This design was run with a modified .lib file in place of the original IHP SG13G2 PDK's. Gate delays, capacitances and power were changed (see the excerpt below), so these are not the results of the original IHP SG13G2. The PDK's .lef, .gds and wire RC files are unchanged.

<file path="config.mk">
export PLATFORM = ihp-sg13g2
export DESIGN_NAME = pulse_gen_prog_flat
export DESIGN_NICKNAME = d
export VERILOG_FILES = /design/src/rtl/pulse_gen_pkg.sv /design/src/rtl/pulse_gen_prog_if.sv /design/src/rtl/gray_counter_n.sv /design/src/rtl/pulse_gen_prog.sv /design/src/flat_wrapper.sv
export SDC_FILE = /design/constraint.sdc
export NUM_CORES = 1
export LEC_CHECK = 0
export BUFFER_PORTS_ARGS = -buffer_cell sg13g2_buf_2
export CORE_UTILIZATION = 45
export DETAILED_ROUTE_END_ITERATION = 7
export GPL_ROUTABILITY_DRIVEN = 0
export LIB_FILES = /design/modified/sg13g2_stdcell_typ_1p20V_25C.lib
export PLACE_DENSITY = 0.65
export SLEW_MARGIN = 10
export SYNTH_ARGS = -nofsm -noshare
export SYNTH_HDL_FRONTEND = slang
export SYNTH_SLANG_ARGS = --single-unit
</file>
<file path="constraint.sdc">
create_clock -name clk -period 7.1 [get_ports clk]
set_input_delay 1.065 -clock clk [delete_from_list [all_inputs] [get_ports clk]]
set_output_delay 1.065 -clock clk [all_outputs]
set_load 0.02 [all_outputs]
</file>
<file path="src/rtl/pulse_gen_pkg.sv">
`default_nettype none
// +--------------------------------------------------------------------+
// | pulse_gen_pkg : shared states, mode codes and bin-to-Gray helper     |
// | Revision 1.0                                                         |
// +--------------------------------------------------------------------+
package pulse_gen_pkg;

   typedef enum logic [0:0] {
      ST_IDLE = 1'b0,
      ST_RUN  = 1'b1
   } state_e;

   localparam logic MODE_PERIODIC = 1'b0;
   localparam logic MODE_ONESHOT  = 1'b1;

   // Widest Gray count supported by the helper; callers truncate.
   localparam int GRAY_MAX_W = 16;

   function automatic logic [GRAY_MAX_W-1:0] bin2gray(input logic [GRAY_MAX_W-1:0] b);
      return b ^ (b >> 1);
   endfunction

endpackage
`default_nettype wire

</file>
<file path="src/rtl/pulse_gen_prog_if.sv">
`default_nettype none
// +--------------------------------------------------------------------+
// | pulse_gen_prog_if : control/config inputs and pulse status outputs   |
// | Revision 1.0                                                         |
// +--------------------------------------------------------------------+
interface pulse_gen_prog_if #(
   parameter int CNT_W  = 27,
   parameter int GRAY_W = 4
);
   logic              en;
   logic              mode;
   logic              start;
   logic              load;
   logic [CNT_W-1:0]  period;
   logic [CNT_W-1:0]  width;
   logic              pulse;
   logic              busy;
   logic              cfg_err;
   logic [GRAY_W-1:0] pulse_cnt_gray;

   modport master (
      output en, mode, start, load, period, width,
      input  pulse, busy, cfg_err, pulse_cnt_gray
   );

   modport slave (
      input  en, mode, start, load, period, width,
      output pulse, busy, cfg_err, pulse_cnt_gray
   );
endinterface
`default_nettype wire

</file>
<file path="src/rtl/gray_counter_n.sv">
`default_nettype none
// +--------------------------------------------------------------------+
// | gray_counter_n : enabled binary counter with registered Gray output  |
// | Revision 1.0                                                         |
// +--------------------------------------------------------------------+
module gray_counter_n
   import pulse_gen_pkg::*;
#(
   parameter int GRAY_W = 4
) (
   input  wire logic              clk,
   input  wire logic              rst,
   input  wire logic              en,
   output logic      [GRAY_W-1:0] gray
);

   logic [GRAY_W-1:0] bin_q, bin_d;
   logic [GRAY_W-1:0] gray_q, gray_d;

   // Gray is derived from the next binary value so both update on the same edge.
   always_comb begin
      bin_d  = en ? bin_q + GRAY_W'(1) : bin_q;
      gray_d = GRAY_W'(bin2gray(GRAY_MAX_W'(bin_d)));
   end

   always_ff @(posedge clk or posedge rst) begin
      if (rst) begin
         bin_q  <= '0;
         gray_q <= '0;
      end else begin
         bin_q  <= bin_d;
         gray_q <= gray_d;
      end
   end

   assign gray = gray_q;

endmodule
`default_nettype wire

</file>
<file path="src/rtl/pulse_gen_prog.sv">
`default_nettype none
// +--------------------------------------------------------------------+
// | pulse_gen_prog : programmable periodic / one-shot pulse generator    |
// | Revision 1.0                                                         |
// +--------------------------------------------------------------------+
module pulse_gen_prog
   import pulse_gen_pkg::*;
#(
   parameter int CNT_W      = 27,
   parameter int DEF_PERIOD = 100_000_000,
   parameter int DEF_WIDTH  = 1,
   parameter int GRAY_W     = 4
) (
   input  wire logic   clk,
   input  wire logic   rst,
   pulse_gen_prog_if.slave bus
);

   state_e           state_q, state_d;
   logic [CNT_W-1:0] cnt_q, cnt_d;
   logic [CNT_W-1:0] shadow_p_q, shadow_p_d;
   logic [CNT_W-1:0] shadow_w_q, shadow_w_d;
   logic [CNT_W-1:0] act_p_q, act_p_d;
   logic [CNT_W-1:0] act_w_q, act_w_d;
   logic             mode_q, mode_d;
   logic             cfg_err_q, cfg_err_d;
   logic             pulse_q, pulse_d;
   logic             busy_q, busy_d;
   logic             gray_inc;

   logic [CNT_W-1:0] p_eff;
   logic             p_clamp;
   logic             w_clamp;

   // Load path: clamp the request and stage it in the shadow registers.
   always_comb begin
      p_clamp    = bus.period < CNT_W'(2);
      p_eff      = p_clamp ? CNT_W'(2) : bus.period;
      w_clamp    = bus.width >= p_eff;
      shadow_p_d = shadow_p_q;
      shadow_w_d = shadow_w_q;
      cfg_err_d  = cfg_err_q;
      if (bus.load) begin
         shadow_p_d = p_eff;
         shadow_w_d = w_clamp ? p_eff - CNT_W'(1) : bus.width;
         cfg_err_d  = p_clamp | w_clamp;
      end
   end

   // Shadow values are taken from the _d side so a load on a boundary lands at once.
   always_comb begin
      state_d = state_q;
      cnt_d   = cnt_q;
      act_p_d = act_p_q;
      act_w_d = act_w_q;
      mode_d  = mode_q;
      case (state_q)
         ST_IDLE: begin
            cnt_d   = '0;
            act_p_d = shadow_p_d;
            act_w_d = shadow_w_d;
            if (bus.en && (bus.mode == MODE_PERIODIC || bus.start)) begin
               state_d = ST_RUN;
               mode_d  = bus.mode;
            end
         end
         ST_RUN: begin
            if (!bus.en) begin
               state_d = ST_IDLE;
               cnt_d   = '0;
            end else if (cnt_q == act_p_q - CNT_W'(1)) begin
               cnt_d = '0;
               if (mode_q == MODE_ONESHOT) begin
                  state_d = ST_IDLE;
               end else begin
                  act_p_d = shadow_p_d;
                  act_w_d = shadow_w_d;
                  mode_d  = bus.mode;
               end
            end else begin
               cnt_d = cnt_q + CNT_W'(1);
            end
         end
         default: state_d = ST_IDLE;
      endcase

      busy_d   = (state_d == ST_RUN);
      pulse_d  = busy_d && (cnt_d < act_w_d);
      gray_inc = busy_d && (cnt_d == '0) && (act_w_d != '0);
   end

   always_ff @(posedge clk or posedge rst) begin
      if (rst) begin
         state_q    <= ST_IDLE;
         cnt_q      <= '0;
         shadow_p_q <= CNT_W'(DEF_PERIOD);
         shadow_w_q <= CNT_W'(DEF_WIDTH);
         act_p_q    <= CNT_W'(DEF_PERIOD);
         act_w_q    <= CNT_W'(DEF_WIDTH);
         mode_q     <= MODE_PERIODIC;
         cfg_err_q  <= 1'b0;
         pulse_q    <= 1'b0;
         busy_q     <= 1'b0;
      end else begin
         state_q    <= state_d;
         cnt_q      <= cnt_d;
         shadow_p_q <= shadow_p_d;
         shadow_w_q <= shadow_w_d;
         act_p_q    <= act_p_d;
         act_w_q    <= act_w_d;
         mode_q     <= mode_d;
         cfg_err_q  <= cfg_err_d;
         pulse_q    <= pulse_d;
         busy_q     <= busy_d;
      end
   end

   gray_counter_n #(
      .GRAY_W (GRAY_W)
   ) u_gray (
      .clk  (clk),
      .rst  (rst),
      .en   (gray_inc),
      .gray (bus.pulse_cnt_gray)
   );

   assign bus.pulse   = pulse_q;
   assign bus.busy    = busy_q;
   assign bus.cfg_err = cfg_err_q;

endmodule
`default_nettype wire

</file>
<file path="src/flat_wrapper.sv">
// flat-port wrapper written by rule: the top's interface ports become plain ports
module pulse_gen_prog_flat import pulse_gen_pkg::*;
#(
   parameter int CNT_W      = 27,
   parameter int DEF_PERIOD = 100_000_000,
   parameter int DEF_WIDTH  = 1,
   parameter int GRAY_W     = 4
)
  (clk, rst, bus_en, bus_mode, bus_start, bus_load, bus_period, bus_width, bus_pulse, bus_busy, bus_cfg_err, bus_pulse_cnt_gray);
  pulse_gen_prog_if #(.CNT_W(CNT_W), .GRAY_W(GRAY_W)) bus_i ();
  input  wire logic clk;
  input  wire logic rst;
  input wire logic [$bits(bus_i.en)-1:0] bus_en;
  input wire logic [$bits(bus_i.mode)-1:0] bus_mode;
  input wire logic [$bits(bus_i.start)-1:0] bus_start;
  input wire logic [$bits(bus_i.load)-1:0] bus_load;
  input wire logic [$bits(bus_i.period)-1:0] bus_period;
  input wire logic [$bits(bus_i.width)-1:0] bus_width;
  output wire logic [$bits(bus_i.pulse)-1:0] bus_pulse;
  output wire logic [$bits(bus_i.busy)-1:0] bus_busy;
  output wire logic [$bits(bus_i.cfg_err)-1:0] bus_cfg_err;
  output wire logic [$bits(bus_i.pulse_cnt_gray)-1:0] bus_pulse_cnt_gray;
  assign bus_i.en = bus_en;
  assign bus_i.mode = bus_mode;
  assign bus_i.start = bus_start;
  assign bus_i.load = bus_load;
  assign bus_i.period = bus_period;
  assign bus_i.width = bus_width;
  assign bus_pulse = bus_i.pulse;
  assign bus_busy = bus_i.busy;
  assign bus_cfg_err = bus_i.cfg_err;
  assign bus_pulse_cnt_gray = bus_i.pulse_cnt_gray;
  pulse_gen_prog #(.CNT_W(CNT_W), .DEF_PERIOD(DEF_PERIOD), .DEF_WIDTH(DEF_WIDTH), .GRAY_W(GRAY_W)) u_core (.clk(clk), .rst(rst), .bus(bus_i));
endmodule
</file>
<file path="ihp-sg13g2_excerpts/config.mk">
# From ihp-sg13g2/config.mk (excerpt)
# The design's config.mk overrides what is set with ?=.
export DONT_USE_CELLS += \
sg13g2_lgcp_1 \
sg13g2_sighold \
sg13g2_slgcp_1 \
sg13g2_dfrbp_2
export IO_PLACER_V ?= Metal2
export IO_PLACER_H ?= Metal3
export CORE_MARGIN ?= 17.5
export PLACE_DENSITY ?= 0.65
export MIN_ROUTING_LAYER    ?= Metal2
export MAX_ROUTING_LAYER    ?= Metal5
</file>
<file path="ihp-sg13g2_excerpts/tech.lef">
# From ihp-sg13g2/lef/sg13g2_tech.lef (excerpt)
LAYER Metal2
  TYPE ROUTING ;
  DIRECTION VERTICAL ;
  PITCH 0.48 ;
  WIDTH 0.20 ;
END Metal2
LAYER Metal3
  TYPE ROUTING ;
  DIRECTION HORIZONTAL ;
  PITCH 0.42 ;
  WIDTH 0.20 ;
END Metal3
LAYER Metal4
  TYPE ROUTING ;
  DIRECTION VERTICAL ;
  PITCH 0.48 ;
  WIDTH 0.20 ;
END Metal4
LAYER Metal5
  TYPE ROUTING ;
  DIRECTION HORIZONTAL ;
  PITCH 0.42 ;
  WIDTH 0.20 ;
END Metal5
# From ihp-sg13g2/lef/sg13g2_stdcell.lef (excerpt)
SITE CoreSite
  CLASS CORE ;
  SIZE 0.48 BY 3.78 ;
END CoreSite
</file>
<file path="ihp-sg13g2_excerpts/setRC.tcl">
# From ihp-sg13g2/setRC.tcl (excerpt)
# kohm/um and pF/um, for estimates until the routed wires are extracted.
set_layer_rc -layer Metal2 -resistance 2.53519E-03 -capacitance 1.69121E-04
set_layer_rc -layer Metal3 -resistance 1.54329E-03 -capacitance 1.82832E-04
set_layer_rc -layer Metal4 -resistance 6.31424E-04 -capacitance 1.66454E-04
set_layer_rc -layer Metal5 -resistance 6.84051E-04 -capacitance 8.57431E-05
set_wire_rc -signal -resistance 2.07259E-03 -capacitance 1.73072E-04
set_wire_rc -clock -resistance 2.48603E-03 -capacitance 1.44812E-04
</file>
<file path="ihp-sg13g2_excerpts/modified/cells.lib">
/* modified .lib (not the original values) */
/* Excerpt of the modified library that the flow read. It holds, for a selection of cell families,
   the type with the most total area after synthesis of the first run. It also covers part of the
   worst setup path after synthesis of the first run. Delay tables are given for some arcs of that
   path, cut to the rows and columns near its slews and loads. Of an arc's conditions, only those
   that set its delay on the path are kept. The other tables are samples, cut to their first index
   points. Everything else is left out. */
/* /design/modified/sg13g2_stdcell_typ_1p20V_25C.lib (modified) */
library (sg13g2_stdcell_typ_1p20V_25C) {
  delay_model : table_lookup;
  capacitive_load_unit (1,pf);
  leakage_power_unit : "1pW";
  time_unit : "1ns";
  voltage_unit : "1V";
  nom_voltage : 1.2;
  power_lut_template (POWER_7x7ds1) {
    variable_1 : input_transition_time;
    variable_2 : total_output_net_capacitance;
  }
  lu_table_template (TIMING_DELAY_7x7ds1) {
    variable_1 : input_net_transition;
    variable_2 : total_output_net_capacitance;
  }
  power_lut_template (passive_POWER_7x1ds1) {
    variable_1 : input_transition_time;
  }
  cell (sg13g2_a221oi_1) {
    area : 14.5152;
    cell_leakage_power : 137.335;
    pin (Y) {
      direction : "output";
      function : "!((A1*A2)+(B1*B2)+C1)";
      max_capacitance : 0.3;
      timing () {
        related_pin : "A2";
        timing_sense : negative_unate;
        timing_type : combinational;
        when : "(A1 * !B1 * !B2 * !C1)";
        cell_fall (TIMING_DELAY_7x7ds1) {
          index_1 ("0.0186, 0.0966");
          index_2 ("0.001, 0.0234");
          values ( \
            "0.042506, 0.119593", \
            "0.0680629, 0.148349" \
          );
        }
      }
    }
    pin (A1) {
      direction : "input";
      capacitance : 0.00347086;
    }
    pin (A2) {
      direction : "input";
      capacitance : 0.00351289;
    }
    pin (B1) {
      direction : "input";
      capacitance : 0.0034217;
    }
    pin (B2) {
      direction : "input";
      capacitance : 0.00353409;
    }
    pin (C1) {
      direction : "input";
      capacitance : 0.0033414;
    }
  }
  cell (sg13g2_and3_1) {
    area : 12.7008;
    cell_leakage_power : 86.5306;
    pin (X) {
      direction : "output";
      function : "(A*B*C)";
      max_capacitance : 0.3;
    }
    pin (A) {
      direction : "input";
      capacitance : 0.00372751;
    }
    pin (B) {
      direction : "input";
      capacitance : 0.00369618;
    }
    pin (C) {
      direction : "input";
      capacitance : 0.00370805;
    }
  }
  cell (sg13g2_and4_1) {
    area : 14.5152;
    pin (X) {
      direction : "output";
      function : "(A*B*C*D)";
      max_capacitance : 0.3;
      timing () {
        related_pin : "D";
        timing_sense : positive_unate;
        timing_type : combinational;
        cell_rise (TIMING_DELAY_7x7ds1) {
          index_1 ("0.0966, 0.174, 0.3294");
          index_2 ("0.001, 0.0234");
          values ( \
            "0.1408, 0.210712", \
            "0.158043, 0.228834", \
            "0.184554, 0.257622" \
          );
        }
      }
    }
    pin (A) {
      direction : "input";
      capacitance : 0.00348356;
    }
    pin (B) {
      direction : "input";
      capacitance : 0.00366881;
    }
    pin (C) {
      direction : "input";
      capacitance : 0.00366205;
    }
    pin (D) {
      direction : "input";
      capacitance : 0.00367375;
    }
  }
  cell (sg13g2_buf_1) {
    area : 7.2576;
    cell_leakage_power : 59.5712;
    pin (X) {
      direction : "output";
      function : "A";
      max_capacitance : 0.3;
      timing () {
        related_pin : "A";
        timing_sense : positive_unate;
        timing_type : combinational;
        cell_fall (TIMING_DELAY_7x7ds1) {
          index_1 ("0.0186, 0.0966");
          index_2 ("0.0234, 0.039");
          values ( \
            "0.0809182, 0.107081", \
            "0.106602, 0.132814" \
          );
        }
      }
    }
    pin (A) {
      direction : "input";
      capacitance : 0.00307821;
    }
  }
  cell (sg13g2_dfrbpq_1) {
    area : 48.9888;
    cell_leakage_power : 301.204;
    pin (Q) {
      direction : "output";
      function : "IQ";
      max_capacitance : 0.3;
      timing () {
        related_pin : "CLK";
        timing_sense : non_unate;
        timing_type : rising_edge;
        cell_rise (TIMING_DELAY_7x7ds1) {
          index_1 ("0.0186, 0.0966, 0.174");
          index_2 ("0.001, 0.0234, 0.039");
          values ( \
            "0.107855, 0.152874, 0.182762", \
            "0.133779, 0.179194, 0.209162", \
            "0.151491, 0.196822, 0.226783" \
          );
        }
      }
    }
    pin (CLK) {
      direction : "input";
      capacitance : 0.00387755;
      internal_power () {
        rise_power (passive_POWER_7x1ds1) {
          index_1 ("0.0186, 0.0966");
          values ( \
            "0.00927931, 0.00895482" \
          );
        }
      }
    }
    pin (D) {
      direction : "input";
      capacitance : 0.00198747;
    }
    pin (RESET_B) {
      direction : "input";
      capacitance : 0.00712132;
    }
    ff (IQ,IQN) {
      clear : "RESET_B'";
      clocked_on : "CLK";
      next_state : "D";
    }
  }
  cell (sg13g2_inv_1) {
    area : 5.4432;
    cell_leakage_power : 63.6332;
    pin (Y) {
      direction : "output";
      function : "!(A)";
      max_capacitance : 0.3;
      timing () {
        related_pin : "A";
        timing_sense : negative_unate;
        timing_type : combinational;
        cell_fall (TIMING_DELAY_7x7ds1) {
          index_1 ("0.0966, 0.174, 0.3294");
          index_2 ("0.001, 0.0234");
          values ( \
            "0.0313505, 0.0931015", \
            "0.0398214, 0.119997", \
            "0.0505348, 0.160244" \
          );
        }
      }
    }
    pin (A) {
      direction : "input";
      capacitance : 0.00389973;
    }
  }
  cell (sg13g2_mux2_1) {
    area : 18.144;
    cell_leakage_power : 243.876;
    pin (X) {
      direction : "output";
      function : "(!S*A0)+(S*A1)";
      max_capacitance : 0.3;
      timing () {
        related_pin : "A0";
        timing_sense : positive_unate;
        timing_type : combinational;
        cell_rise (TIMING_DELAY_7x7ds1) {
          index_1 ("0.0186, 0.0966, 0.174");
          index_2 ("0.001, 0.0234, 0.039");
          values ( \
            "0.0567666, 0.107509, 0.139404", \
            "0.0822841, 0.133266, 0.16523", \
            "0.0996486, 0.151272, 0.183339" \
          );
        }
      }
      internal_power () {
        related_pin : "S";
        rise_power (POWER_7x7ds1) {
          index_1 ("0.0186, 0.0966, 0.174");
          index_2 ("0.001, 0.0234");
          values ( \
            "0.0114367, 0.0119163", \
            "0.0113216, 0.0117769", \
            "0.0112823, 0.0116484" \
          );
        }
      }
    }
    pin (A0) {
      direction : "input";
      capacitance : 0.0030308;
    }
    pin (A1) {
      direction : "input";
      capacitance : 0.00314422;
    }
    pin (S) {
      direction : "input";
      capacitance : 0.00550484;
    }
  }
  cell (sg13g2_nand2b_1) {
    area : 9.072;
    cell_leakage_power : 101.608;
    pin (Y) {
      direction : "output";
      function : "!(!A_N*B)";
      max_capacitance : 0.3;
    }
    pin (A_N) {
      direction : "input";
      capacitance : 0.00235429;
    }
    pin (B) {
      direction : "input";
      capacitance : 0.00317664;
    }
  }
  cell (sg13g2_nand4_1) {
    area : 10.8864;
    pin (Y) {
      direction : "output";
      function : "!(A*B*C*D)";
      max_capacitance : 0.3;
      timing () {
        related_pin : "D";
        timing_sense : negative_unate;
        timing_type : combinational;
        cell_rise (TIMING_DELAY_7x7ds1) {
          index_1 ("0.0186, 0.0966, 0.174");
          index_2 ("0.001, 0.0234");
          values ( \
            "0.0232402, 0.0680789", \
            "0.0459534, 0.0978908", \
            "0.0595381, 0.122676" \
          );
        }
      }
    }
    pin (A) {
      direction : "input";
      capacitance : 0.00301458;
    }
    pin (B) {
      direction : "input";
      capacitance : 0.00316086;
    }
    pin (C) {
      direction : "input";
      capacitance : 0.00318052;
    }
    pin (D) {
      direction : "input";
      capacitance : 0.00314931;
    }
  }
  cell (sg13g2_nor2_1) {
    area : 7.2576;
    cell_leakage_power : 48.0956;
    pin (Y) {
      direction : "output";
      function : "!(A+B)";
      max_capacitance : 0.3;
    }
    pin (A) {
      direction : "input";
      capacitance : 0.00352719;
    }
    pin (B) {
      direction : "input";
      capacitance : 0.00338611;
    }
  }
  cell (sg13g2_nor4_1) {
    area : 10.8864;
    pin (Y) {
      direction : "output";
      function : "!(A+B+C+D)";
      max_capacitance : 0.3;
      timing () {
        related_pin : "C";
        timing_sense : negative_unate;
        timing_type : combinational;
        cell_rise (TIMING_DELAY_7x7ds1) {
          index_1 ("0.0186, 0.0966, 0.174");
          index_2 ("0.001, 0.0234, 0.039");
          values ( \
            "0.0761525, 0.284347, 0.427331", \
            "0.0948215, 0.304502, 0.447981", \
            "0.108067, 0.323597, 0.467187" \
          );
        }
      }
    }
    pin (A) {
      direction : "input";
      capacitance : 0.00346463;
    }
    pin (B) {
      direction : "input";
      capacitance : 0.00348348;
    }
    pin (C) {
      direction : "input";
      capacitance : 0.0034479;
    }
    pin (D) {
      direction : "input";
      capacitance : 0.0032858;
    }
  }
  cell (sg13g2_o21ai_1) {
    area : 9.072;
    cell_leakage_power : 124.107;
    pin (Y) {
      direction : "output";
      function : "!((A1+A2)*B1)";
      max_capacitance : 0.3;
      timing () {
        related_pin : "A1";
        timing_sense : negative_unate;
        timing_type : combinational;
        cell_rise (TIMING_DELAY_7x7ds1) {
          index_1 ("0.0186, 0.0966, 0.174");
          index_2 ("0.001, 0.0234, 0.039");
          values ( \
            "0.0614942, 0.205737, 0.304505", \
            "0.0877204, 0.235549, 0.334578", \
            "0.104773, 0.261064, 0.360455" \
          );
        }
      }
    }
    pin (A1) {
      direction : "input";
      capacitance : 0.00354013;
    }
    pin (A2) {
      direction : "input";
      capacitance : 0.00350763;
    }
    pin (B1) {
      direction : "input";
      capacitance : 0.00337011;
    }
  }
  cell (sg13g2_or2_1) {
    area : 9.072;
    cell_leakage_power : 79.2775;
    pin (X) {
      direction : "output";
      function : "(A+B)";
      max_capacitance : 0.3;
    }
    pin (A) {
      direction : "input";
      capacitance : 0.00362906;
    }
    pin (B) {
      direction : "input";
      capacitance : 0.00337677;
    }
  }
  cell (sg13g2_or3_1) {
    area : 12.7008;
    pin (X) {
      direction : "output";
      function : "(A+B+C)";
      max_capacitance : 0.3;
      timing () {
        related_pin : "A";
        timing_sense : positive_unate;
        timing_type : combinational;
        cell_fall (TIMING_DELAY_7x7ds1) {
          index_1 ("0.0186, 0.0966");
          index_2 ("0.001, 0.0234, 0.039");
          values ( \
            "0.131635, 0.20583, 0.243324", \
            "0.158373, 0.232721, 0.270569" \
          );
        }
      }
    }
    pin (A) {
      direction : "input";
      capacitance : 0.00381352;
    }
    pin (B) {
      direction : "input";
      capacitance : 0.00371562;
    }
    pin (C) {
      direction : "input";
      capacitance : 0.00353253;
    }
  }
  cell (sg13g2_xnor2_1) {
    area : 14.5152;
    cell_leakage_power : 198.662;
    pin (Y) {
      direction : "output";
      function : "!(A^B)";
      max_capacitance : 0.3;
      timing () {
        related_pin : "B";
        timing_sense : positive_unate;
        timing_type : combinational;
        when : "A";
        cell_fall (TIMING_DELAY_7x7ds1) {
          index_1 ("0.0186, 0.0966");
          index_2 ("0.001, 0.0234");
          values ( \
            "0.0575519, 0.130552", \
            "0.0831664, 0.158097" \
          );
        }
      }
      internal_power () {
        related_pin : "B";
        rise_power (POWER_7x7ds1) {
          index_1 ("0.0186, 0.0966");
          index_2 ("0.001, 0.0234");
          values ( \
            "0.00628418, 0.00625806", \
            "0.0060178, 0.00614234" \
          );
        }
      }
    }
    pin (A) {
      direction : "input";
      capacitance : 0.0084889;
    }
    pin (B) {
      direction : "input";
      capacitance : 0.00768335;
    }
  }
}
</file>
# results with the modified .lib
Cells and area after synthesis of the first run, for the excerpt's cell types
Cells by type: dfrbpq_1 (number 146, area 7152.4 um^2); mux2_1 (number 79, area 1433.4 um^2); xnor2_1 (number 58, area 841.9 um^2); o21ai_1 (number 70, area 635.0 um^2); nand2b_1 (number 66, area 598.8 um^2); nor2_1 (number 70, area 508.0 um^2); nor4_1 (number 42, area 457.2 um^2); inv_1 (number 83, area 451.8 um^2); a221oi_1 (number 26, area 377.4 um^2); nand4_1 (number 33, area 359.3 um^2); buf_1 (number 43, area 312.1 um^2); and3_1 (number 14, area 177.8 um^2); and4_1 (number 9, area 130.6 um^2); or2_1 (number 14, area 127.0 um^2); or3_1 (number 10, area 127.0 um^2); types not in the excerpt (21) (number 304, area 3127.4 um^2); total (number 1067, area 16817.0 um^2).

Slew, load and delay along the worst setup path after synthesis of the first run
No wires, ideal clock.

Path kind: input -> register. Arrival at the input port: 1.0650 ns.

Arcs: buf_1 (timing arc A->X, edges fall->fall, slew at the input 0.0000 ns, fanout 7, load capacitance 0.0292 pF, cell delay 0.0844 ns); nor4_1 (timing arc C->Y, edges fall->rise, slew at the input 0.0726 ns, fanout 1, load capacitance 0.0033 pF, cell delay 0.1105 ns); nand4_1 (timing arc C->Y, edges rise->fall, slew at the input 0.0955 ns, fanout 1, load capacitance 0.0030 pF, cell delay 0.0823 ns); buf_1 (timing arc A->X, edges fall->fall, slew at the input 0.0576 ns, fanout 6, load capacitance 0.0245 pF, cell delay 0.0956 ns); or3_1 (timing arc A->X, edges fall->fall, slew at the input 0.0625 ns, fanout 1, load capacitance 0.0030 pF, cell delay 0.1534 ns); nand4_1 (timing arc D->Y, edges fall->rise, slew at the input 0.0344 ns, fanout 1, load capacitance 0.0036 pF, cell delay 0.0332 ns); a221oi_1 (timing arc A2->Y, edges rise->fall, slew at the input 0.0285 ns, fanout 1, load capacitance 0.0035 pF, cell delay 0.0544 ns); buf_2 (timing arc A->X, edges fall->fall, slew at the input 0.0539 ns, fanout 6, load capacitance 0.0207 pF, cell delay 0.0781 ns); or3_1 (timing arc B->X, edges fall->fall, slew at the input 0.0338 ns, fanout 2, load capacitance 0.0103 pF, cell delay 0.1630 ns); buf_4 (timing arc A->X, edges fall->fall, slew at the input 0.0556 ns, fanout 10, load capacitance 0.0498 pF, cell delay 0.0857 ns); buf_4 (timing arc A->X, edges fall->fall, slew at the input 0.0395 ns, fanout 10, load capacitance 0.0420 pF, cell delay 0.0758 ns); a221oi_1 (timing arc B1->Y, edges fall->rise, slew at the input 0.0350 ns, fanout 2, load capacitance 0.0072 pF, cell delay 0.1205 ns); inv_1 (timing arc A->Y, edges rise->fall, slew at the input 0.1218 ns, fanout 2, load capacitance 0.0055 pF, cell delay 0.0477 ns); nor4_1 (timing arc B->Y, edges fall->rise, slew at the input 0.0332 ns, fanout 1, load capacitance 0.0038 pF, cell delay 0.1158 ns); and4_1 (timing arc D->X, edges rise->rise, slew at the input 0.0989 ns, fanout 1, load capacitance 0.0035 pF, cell delay 0.1491 ns); a21oi_1 (timing arc A1->Y, edges rise->fall, slew at the input 0.0363 ns, fanout 2, load capacitance 0.0069 pF, cell delay 0.0553 ns); o21ai_1 (timing arc A1->Y, edges fall->rise, slew at the input 0.0518 ns, fanout 4, load capacitance 0.0181 pF, cell delay 0.1842 ns); o21ai_1 (timing arc A2->Y, edges rise->fall, slew at the input 0.1968 ns, fanout 1, load capacitance 0.0076 pF, cell delay 0.1060 ns); xnor2_1 (timing arc B->Y, edges fall->fall, slew at the input 0.0696 ns, fanout 1, load capacitance 0.0020 pF, cell delay 0.0776 ns).

Arrival: 2.9376 ns. Required time: 7.0165 ns. Setup slack: 4.0789 ns.

# results with the modified .lib
==> impl_metrics.tcl, run 1 <==
set metrics [dict create \
    nets 1250 \
    boundaryPins 67 \
    design.die.area_um2 52100 \
    seqCellArea_um2 7150 \
    synth_cells 1067 \
    swShare_pct 23.4 \
    diodes 0 \
    drv_slew 0 \
    tns_ns 0 \
    cts_made_buffers 49 \
    port_buffers 66 \
    die_width_um 228 \
    period_minus_slack_ns 3.52 \
    cellLeakagePower_nw 774 \
    power_density_nw_per_um2 144 \
    hold_path.class "register to register" \
    routed-wl-metal3_mm 18.2 \
    multiInputGateArea_um2 8670 \
    worstSetupEndpointType "register" \
    drv_fanout 1 \
    postCtsSetupBuffers 0 \
    slew_headroom_pct 84.5 \
    hpwl_mm 30.7 \
    critPathKind "input pin to register" \
    routed.top_layer "Metal4" \
    cp_data_required_time_ns 7.32 \
    nWellTaps 0 \
    crit_path_start_kind "input pin" \
    cts_resized 0 \
    rows 50 \
    ys_seq_elements 146 \
    finalHoldViolCount 0 \
    worstPathArrival_ns 3.74 \
    wl_metal2_mm 18.6 \
    avgSynthCellArea_um2 15.8 \
    drc 0 \
    clock_latency_ns 0.31 \
    clockRootBuffer "buf_8" \
    worst_slack_ns 3.58 \
    clk_pin_slew_ns 0.02 \
    combPwrFrac_pct 12.7 \
    post-route-util_pct 51.9 \
    pwr-share-seq_pct 40.4 \
    drive_gt1_share_pct 10.2 \
    cp_max_fo 8 \
    grt.overflow.total 0 \
    grt_pass1_wl_mm 58.1 \
    power_switching_mw 0.638 \
    drtPass1Iterations 6 \
    min_period_over_period_pct 49.6 \
    fillCellCount 2071 \
    ys.flop_type "dfrbpq_1" \
    grt_max_degree 17 \
    drt_iter0_drc 569 \
    p_int_mw 2.08 \
    die_h_um 228 \
    final_common_cell "dfrbpq_1" \
    ys_warn_count 1 \
    violations "fanout limit" \
    place_area_um2 17400 \
    area_delta_synth_final_pct 12.6 \
    clockBufferDepth 3 \
    synth_cell_type_count 36 \
    power_frac_clock_pct 47.0 \
    antenna_found_initial 0 \
    ant_nets 0 \
    dp_slack_ns 3.30 \
    final_cell_mix "dfrbpq_1, inv_1, mux2_1" \
    cts_tree "built" \
    viasPerCell 6.83 \
    seq_area_frac_synth_pct 42.5 \
    worst_slew_pin_slew_ns 0.388 \
    synth_nets 1127 \
    drt-total-wl_mm 38.4 \
    route.metal4.wl_mm 1.61 \
    vias 8209 \
    fmax_ghz 0.284 \
    rsz0062_at_grt "no" \
    ir_drop_uv 2890 \
    maxCapViolCount 0 \
    start_util_pct 46.1 \
    status "complete, but fails checks" \
    holdWs_ns 0.206 \
    holdBufCountCts 0 \
    grt_pass1_vias 8276 \
    wl_per_cell_um 32.0 \
    core-area_um2 36500 \
    skew_ns 0.00811 \
    h-tree-depth 5 \
    grt_usage_pct 9.80 \
    final_cell_area_um2 18900 \
    syn_area_um2 16800 \
    clkSinkCount 146 \
    setup_viol 0 \
]
## sequential cells by signal (all words and copies together) (netlist names)
| name | cells |
|---|---|
| u_core.u_gray.gray | 3 |
| u_core.bus.cfg_err | 1 |
| u_core.shadow_w_q | 27 |
| u_core.act_p_q | 27 |
| u_core.mode_q | 1 |
| u_core.u_gray.bin_q | 4 |
| u_core.shadow_p_q | 27 |
| u_core.cnt_q | 27 |
| u_core.bus.pulse | 1 |
| u_core.act_w_q | 27 |
| u_core.state_q | 1 |
## power groups by stage
| stage | combinational, mW | clock, mW | sequential (mW) |
|---|---|---|---|
| 2_1_floorplan | 0.244 | 0 | 1.10 |
| 3_3_place_gp | 0.338 | 0 | 1.10 |
| 3_5_place_dp | 0.341 | 0 | 1.11 |
| 4_1_cts | 0.344 | 1.28 | 1.10 |
| 5_1_grt | 0.376 | 1.32 | 1.11 |
| 6_report | 0.345 | 1.28 | 1.10 |
## cell type report
cell class	count	area share (%)
timing repair buffer	132	5.69
clock inverter	14	0.402
inverter	83	2.39
clock buffer	49	7.94
multi-input combinational	778	45.8
sequential	146	37.8
## synthesized netlist by cell type (32+ instances only)
| master | count | share of area (%) |
|---|---|---|
| dfrbpq_1 | 146 | 43 |
| inv_1 | 83 | 2.7 |
| mux2_1 | 79 | 8.5 |
| nand2_1 | 70 | 3.0 |
| nor2_1 | 70 | 3.0 |
| o21ai_1 | 70 | 3.8 |
| nand2b_1 | 66 | 3.6 |
| xnor2_1 | 58 | 5.0 |
| buf_1 | 43 | 1.9 |
| nor3_1 | 42 | 2.3 |
| nor4_1 | 42 | 2.7 |
| nand4_1 | 33 | 2.1 |
| xor2_1 | 32 | 2.8 |
## cell families after synthesis
logic type / synth area share, %
AO/OA/AOI/OAI: 9.66
XOR/XNOR: 7.77
buffers and inverters: 5.91
flip-flops: 42.5
multiplexers: 8.75
AND/OR/NAND/NOR: 25.4
## path summary, 6_finish.rpt
kind / slack [ns] / cells past startpoint / endpoint / from
min in group asynchronous: 1.06 / 2 / u_core.act_w_q[11]$_DFF_PP0_ / rst
worst max register to register: 4.20 / 16 / u_core.bus.pulse$_DFF_PP0_ / u_core.act_p_q[0]$_DFFE_PP0P_
max in group asynchronous: 4.92 / 8 / u_core.shadow_p_q[4]$_DFF_PP0_ / rst
worst max-delay path: 3.58 / 17 / u_core.u_gray.gray[1]$_DFF_PP0_ / bus_period[15]
worst min-delay path: 0.21 / 1 / u_core.u_gray.bin_q[2]$_DFF_PP0_ / u_core.u_gray.bin_q[2]$_DFF_PP0_
worst min register to register: 0.21 / 1 / u_core.u_gray.bin_q[2]$_DFF_PP0_ / u_core.u_gray.bin_q[2]$_DFF_PP0_
## critical path, cell delays in order
cell and delay (ns):
buf_2 0.09, nor4_1 0.18, nand4_1 0.26, or3_1 0.20, nand4_1 0.05, a221oi_1 0.17, or3_1 0.32, buf_1 0.15
buf_1 0.13, nor3_1 0.11, or3_1 0.16, a22oi_1 0.10, nor4_1 0.14, nand4_1 0.16, o21ai_1 0.25, o21ai_1 0.12
xnor2_1 0.08
## stage by stage
| step | total power [mW] | cells |
|---|---|---|
| floorplan | 1.34 | 1067 |
| finish | 2.72 | 1202 |
| detailed placement | 1.45 | 1139 |
| global route | 2.80 | 1202 |
| CTS | 2.72 | 1202 |
| global placement | 1.44 | 1139 |
## per-layer routing
metal	up-vias	GRT usage, %
Metal1	4107	-
Metal2	3877	22.5
Metal3	225	16.8
Metal4	0	0.385
Metal5	-	0
No activity file was read; power rests on OpenSTA's default activity.
==> run 2, diff against run 1 <==
==> constraint.sdc (replaced) <==
create_clock -name clk -period 3.49 [get_ports clk]
set_input_delay 0.5235 -clock clk [delete_from_list [all_inputs] [get_ports clk]]
set_output_delay 0.5235 -clock clk [all_outputs]
set_load 0.02 [all_outputs]
# results with the modified .lib
==> impl_metrics.tcl, run 2 (synthesis results as in run 1) <==
set metrics [dict create \
    drtPass1Iterations 5 \
    clockBufferDepth 3 \
    tns_ns 0 \
    status "complete, but fails checks" \
    total_power_mw 5.53 \
    busiest_layer "Metal2" \
    maxCapViolCount 0 \
    period_minus_slack_ns 2.70 \
    worst_slew_pin_slew_ns 0.351 \
    cts_made_buffers 49 \
    viasPerCell 6.83 \
    drc 0 \
    grt_pass1_wl_mm 59.0 \
    core-area_um2 36500 \
    crit_path_start_kind "input pin" \
    vias 8223 \
    place_area_um2 17400 \
    grtUsagemetal3_pct 16.9 \
    cp_data_required_time_ns 3.71 \
    antenna_found_initial 0 \
    final_common_cell "dfrbpq_1" \
    cellLeakagePower_nw 778 \
    grt_max_degree 17 \
    critPathKind "input pin to register" \
    grt_util_metal4_pct 0.260 \
    setup_viol 0 \
    grtUsagemetal2_pct 23.4 \
    final_cell_mix "dfrbpq_1, inv_1, mux2_1" \
    area_delta_synth_final_pct 12.7 \
    diodes 0 \
    holdWs_ns 0.202 \
    wl_per_cell_um 32.3 \
    hold_path.class "register to register" \
    worstSetupEndpointType "register" \
    die_h_um 228 \
    min_period_over_period_pct 77.3 \
    boundaryPins 67 \
    die_width_um 228 \
    clockRootBuffer "buf_8" \
    cts_tree "built" \
    violations "fanout limit" \
    holdBufCountCts 0 \
    final_cell_area_um2 18900 \
    skew_ns 0.00925 \
    h-tree-depth 5 \
    nWellTaps 0 \
    fmax_ghz 0.371 \
    finalHoldViolCount 0 \
    post-route-util_pct 52.0 \
    fin_cells 1204 \
    design.die.area_um2 52100 \
    cts_resized 0 \
    worstPathArrival_ns 2.92 \
    grt.overflow.total 0 \
    clock_latency_ns 0.31 \
    rows 50 \
    dp.cells 1141 \
    drive_gt1_share_pct 10.3 \
    port_buffers 66 \
    drv_slew 0 \
    clkSinkCount 146 \
    drv_fanout 1 \
    clk_pin_slew_ns 0.02 \
    dp_slack_ns 0.541 \
    rsz0062_at_grt "no" \
    grt_pass1_vias 8210 \
    ant_nets 0 \
    power_density_nw_per_um2 292 \
    hpwl_mm 31.5 \
    drt-total-wl_mm 38.9 \
    grt_usage_pct 10.0 \
    nets 1252 \
    cp_max_fo 8 \
    drt_iter0_drc 590 \
    worst_slack_ns 0.792 \
    ir_drop_uv 6030 \
    slew_headroom_pct 86.0 \
    start_util_pct 46.1 \
    postCtsSetupBuffers 0 \
]
run 2: cell types whose count changed in the layout (fill, tap and decap cells not counted):
| cell | delta |
|---|---|
| buf_1 | +1 |
| buf_2 | +1 |
run 2: area by class of cell:
| cell class | count | area [um2] |
|---|---|---|
| Clock buffer | 49 | 1500 |
| Inverter | 83 | 452 |
| Timing Repair Buffer | 134 | 1090 |
| Fill cell | 2035 | 17500 |
| Sequential cell | 146 | 7150 |
| Clock inverter | 14 | 76.2 |
| Multi-Input combinational cell | 778 | 8670 |
run 2: routing by layer:
layer	vias to the layer above	wire (um)
Metal1	4110	-
Metal2	3877	19100
Metal3	232	18300
Metal4	4	1470
Metal5	-	52
run 2: path summary, 6_finish.rpt:
path,to,slack (ns),cells after the start,startpoint
worst max-delay path,u_core.u_gray.gray[1]$_DFF_PP0_,0.79,15,bus_period[25]
worst min-delay path,u_core.u_gray.bin_q[2]$_DFF_PP0_,0.20,1,u_core.u_gray.bin_q[2]$_DFF_PP0_
worst max register to register,u_core.u_gray.gray[1]$_DFF_PP0_,0.83,14,u_core.act_p_q[8]$_DFFE_PP1P_
worst min register to register,u_core.u_gray.bin_q[2]$_DFF_PP0_,0.20,1,u_core.u_gray.bin_q[2]$_DFF_PP0_
max in group asynchronous,u_core.shadow_p_q[22]$_DFF_PP1_,2.15,6,rst
min in group asynchronous,u_core.cnt_q[13]$_DFF_PP0_,0.51,2,rst
run 2: critical path, stage by stage:
cell,delay (ns)
buf_2,0.08
xnor2_1,0.08
nand4_1,0.13
nor4_1,0.29
and4_1,0.28
or3_1,0.21
buf_1,0.21
mux2_1,0.15
a21o_1,0.09
mux2_1,0.12
nor4_1,0.16
nand4_1,0.16
o21ai_1,0.24
o21ai_1,0.12
xnor2_1,0.08
run 2: where the power goes:
group          total (mW)  switching [mW]  internal [mW]
registers            2.24           0.117           2.12
logic               0.705           0.405          0.300
clock network        2.59           0.765           1.82
total                5.53            1.29           4.24
==> run 3, diff against run 2 <==
--- a/config.mk
+++ b/config.mk
@@ -10,7 +10,7 @@
 export DETAILED_ROUTE_END_ITERATION = 7
 export GPL_ROUTABILITY_DRIVEN = 0
 export LIB_FILES = /design/modified/sg13g2_stdcell_typ_1p20V_25C.lib
-export PLACE_DENSITY = 0.65
+export PLACE_DENSITY = 0.68
 export SLEW_MARGIN = 10
 export SYNTH_ARGS = -nofsm -noshare
 export SYNTH_HDL_FRONTEND = slang
==> constraint.sdc (replaced) <==
create_clock -name clk -period 2.4 [get_ports clk]
set_input_delay 0.36 -clock clk [delete_from_list [all_inputs] [get_ports clk]]
set_output_delay 0.36 -clock clk [all_outputs]
set_load 0.02 [all_outputs]
# results with the modified .lib
==> impl_metrics.tcl, run 3 (synthesis results as in run 1) <==
set metrics [dict create \
    clockRootBuffer "buf_8" \
    drt-total-wl_mm 40.4 \
    pwr-share-seq_pct 39.7 \
    cts_made_buffers 49 \
    maxCapViolCount 0 \
    final_common_cell "dfrbpq_1" \
    ir_drop_uv 8280 \
    drtPass1Iterations 4 \
    port_buffers 66 \
    drv_slew 0 \
    clk_pin_slew_ns 0.02 \
    post-route-util_pct 54.4 \
    antenna_found_initial 0 \
    worstPathArrival_ns 2.49 \
    multiInputGateArea_um2 8750 \
    cts_tree "built" \
    grt_usage_pct 10.2 \
    drive_gt1_share_pct 12.3 \
    rr_worst_depth 17 \
    slew_headroom_pct 87.1 \
    grt.overflow.total 0 \
    skew_ns 0.0114 \
    cp_max_fo 7 \
    fillCellCount 2034 \
    viasPerCell 6.64 \
    power_frac_clock_pct 46.3 \
    total_power_mw 8.18 \
    clkSinkCount 146 \
    drc 0 \
    h-tree-depth 5 \
    status "complete, but fails checks" \
    period_minus_slack_ns 2.28 \
    critPathKind "register to register" \
    min_period_over_period_pct 95.2 \
    nWellTaps 0 \
    clock_latency_ns 0.31 \
    nets 1353 \
    hold_depth 1 \
    cellLeakagePower_nw 746 \
    worst_slew_pin_slew_ns 0.324 \
    drt_iter0_drc 586 \
    ant_nets 0 \
    core-area_um2 36500 \
    area_delta_synth_final_pct 18.0 \
    wl_metal2_mm 19.7 \
    p_int_mw 6.24 \
    design.die.area_um2 52100 \
    crit_path_start_kind "register" \
    rows 50 \
    wl_per_cell_um 30.9 \
    power_density_nw_per_um2 412 \
    worstSetupEndpointType "register" \
    routed-wl-metal3_mm 18.7 \
    diodes 0 \
    vias 8665 \
    grt_pass1_vias 8730 \
    dp.cells 1222 \
    route.metal4.wl_mm 1.96 \
    clockBufferDepth 3 \
    grt_pass1_wl_mm 60.8 \
    final_cell_mix "dfrbpq_1, buf_1, inv_1, buf_2, mux2_1" \
    start_util_pct 46.1 \
    violations "fanout limit" \
    drv_fanout 1 \
    die_h_um 228 \
    power_switching_mw 1.94 \
    combPwrFrac_pct 14.0 \
    seqCellArea_um2 7150 \
    grt_max_degree 17 \
    boundaryPins 67 \
    setup_viol 0 \
    hpwl_mm 31.8 \
    swShare_pct 23.8 \
    finalHoldViolCount 0 \
    hold_path.class "register to register" \
    die_width_um 228 \
    cp_data_required_time_ns 2.61 \
    holdBufCountCts 0 \
    fin_cells 1305 \
    fmax_ghz 0.438 \
]
-- run 3: changes by cell type in the layout (fill, tap and decap cells not counted), moves of 3 or more --
| cell | change |
|---|---|
| buf_1 | +76 |
| buf_2 | +20 |
| buf_4 | +4 |
| nor3_1 | -3 |
| nor3_2 | +3 |
| nor4_1 | -5 |
| nor4_2 | +5 |
-- run 3: path summary, 6_finish.rpt --
check                                                    to                             start  slack (ns)
min reg2reg                u_core.u_gray.bin_q[2]$_DFF_PP0_  u_core.u_gray.bin_q[2]$_DFF_PP0_        0.21
max in group asynchronous    u_core.act_p_q[21]$_DFFE_PP1P_                               rst        1.47
min in group asynchronous       u_core.act_w_q[5]$_DFF_PP0_                               rst        0.29
max                              u_core.bus.pulse$_DFF_PP0_     u_core.act_p_q[7]$_DFFE_PP0P_        0.12
min                        u_core.u_gray.bin_q[2]$_DFF_PP0_  u_core.u_gray.bin_q[2]$_DFF_PP0_        0.21
max reg2reg                      u_core.bus.pulse$_DFF_PP0_     u_core.act_p_q[7]$_DFFE_PP0P_        0.12
-- run 3: layout make-up --
| class | instances | share of cell area (%) |
|---|---|---|
| clock buffer | 49 | 7.58 |
| clock inverter | 14 | 0.384 |
| inverter | 83 | 2.29 |
| multi-input combinational | 778 | 44.1 |
| sequential | 146 | 36.0 |
| timing repair buffer | 235 | 9.62 |
-- run 3: per-stage QoR --
stage / setup TNS [ns] / hold WS, ns / cell area (um2) / worst slack, ns
after floorplan: 0 / 0.193 / 16800 / 0.0839
after global routing: -0.0447 / 0.203 / 19800 / -0.0188
after detailed placement: -0.136 / 0.212 / 18000 / -0.0760
after CTS: 0 / 0.196 / 19600 / 0.00910
final: 0 / 0.211 / 19800 / 0.116
after global placement: -0.0549 / 0.203 / 18000 / -0.0549
-- run 3: worst max-delay path, cell delays in order, from the launching register on --
cell      delay (ns)
dfrbpq_1        0.16
or2_2           0.17
or4_1           0.20
nor4_2          0.08
buf_2           0.10
mux4_1          0.11
a22oi_1         0.09
nor4_2          0.16
a21o_2          0.17
buf_1           0.09
buf_8           0.07
buf_2           0.10
mux2_1          0.15
a221oi_1        0.12
nand4_1         0.11
nor3_1          0.12
and3_1          0.12
o21ai_1         0.07
-- run 3: per-layer routing --
layer | GRT usage (%) | vias to the layer above | part of all wire, %
Metal1 | - | 4301 | -
Metal2 | 23.9 | 4100 | 49
Metal3 | 17.0 | 262 | 46
Metal4 | 0.478 | 2 | 4.8
Metal5 | 0 | - | 0.035
-- run 3: what timing repair did --
item                       4_1_cts  5_1_grt
setup endpoints to repair        3        8
setup buffers                    2       18
resized for setup                0       12
pin swaps                        1       14
-- run 3: power groups by stage --
| stage | registers, mW | clock network (mW) | logic (mW) |
|---|---|---|---|
| final | 3.25 | 3.79 | 1.14 |
| after global routing | 3.27 | 3.91 | 1.24 |
| after CTS | 3.25 | 3.78 | 1.12 |
| after detailed placement | 3.26 | 0 | 1.11 |
| after global placement | 3.26 | 0 | 1.09 |
| after floorplan | 3.23 | 0 | 0.722 |
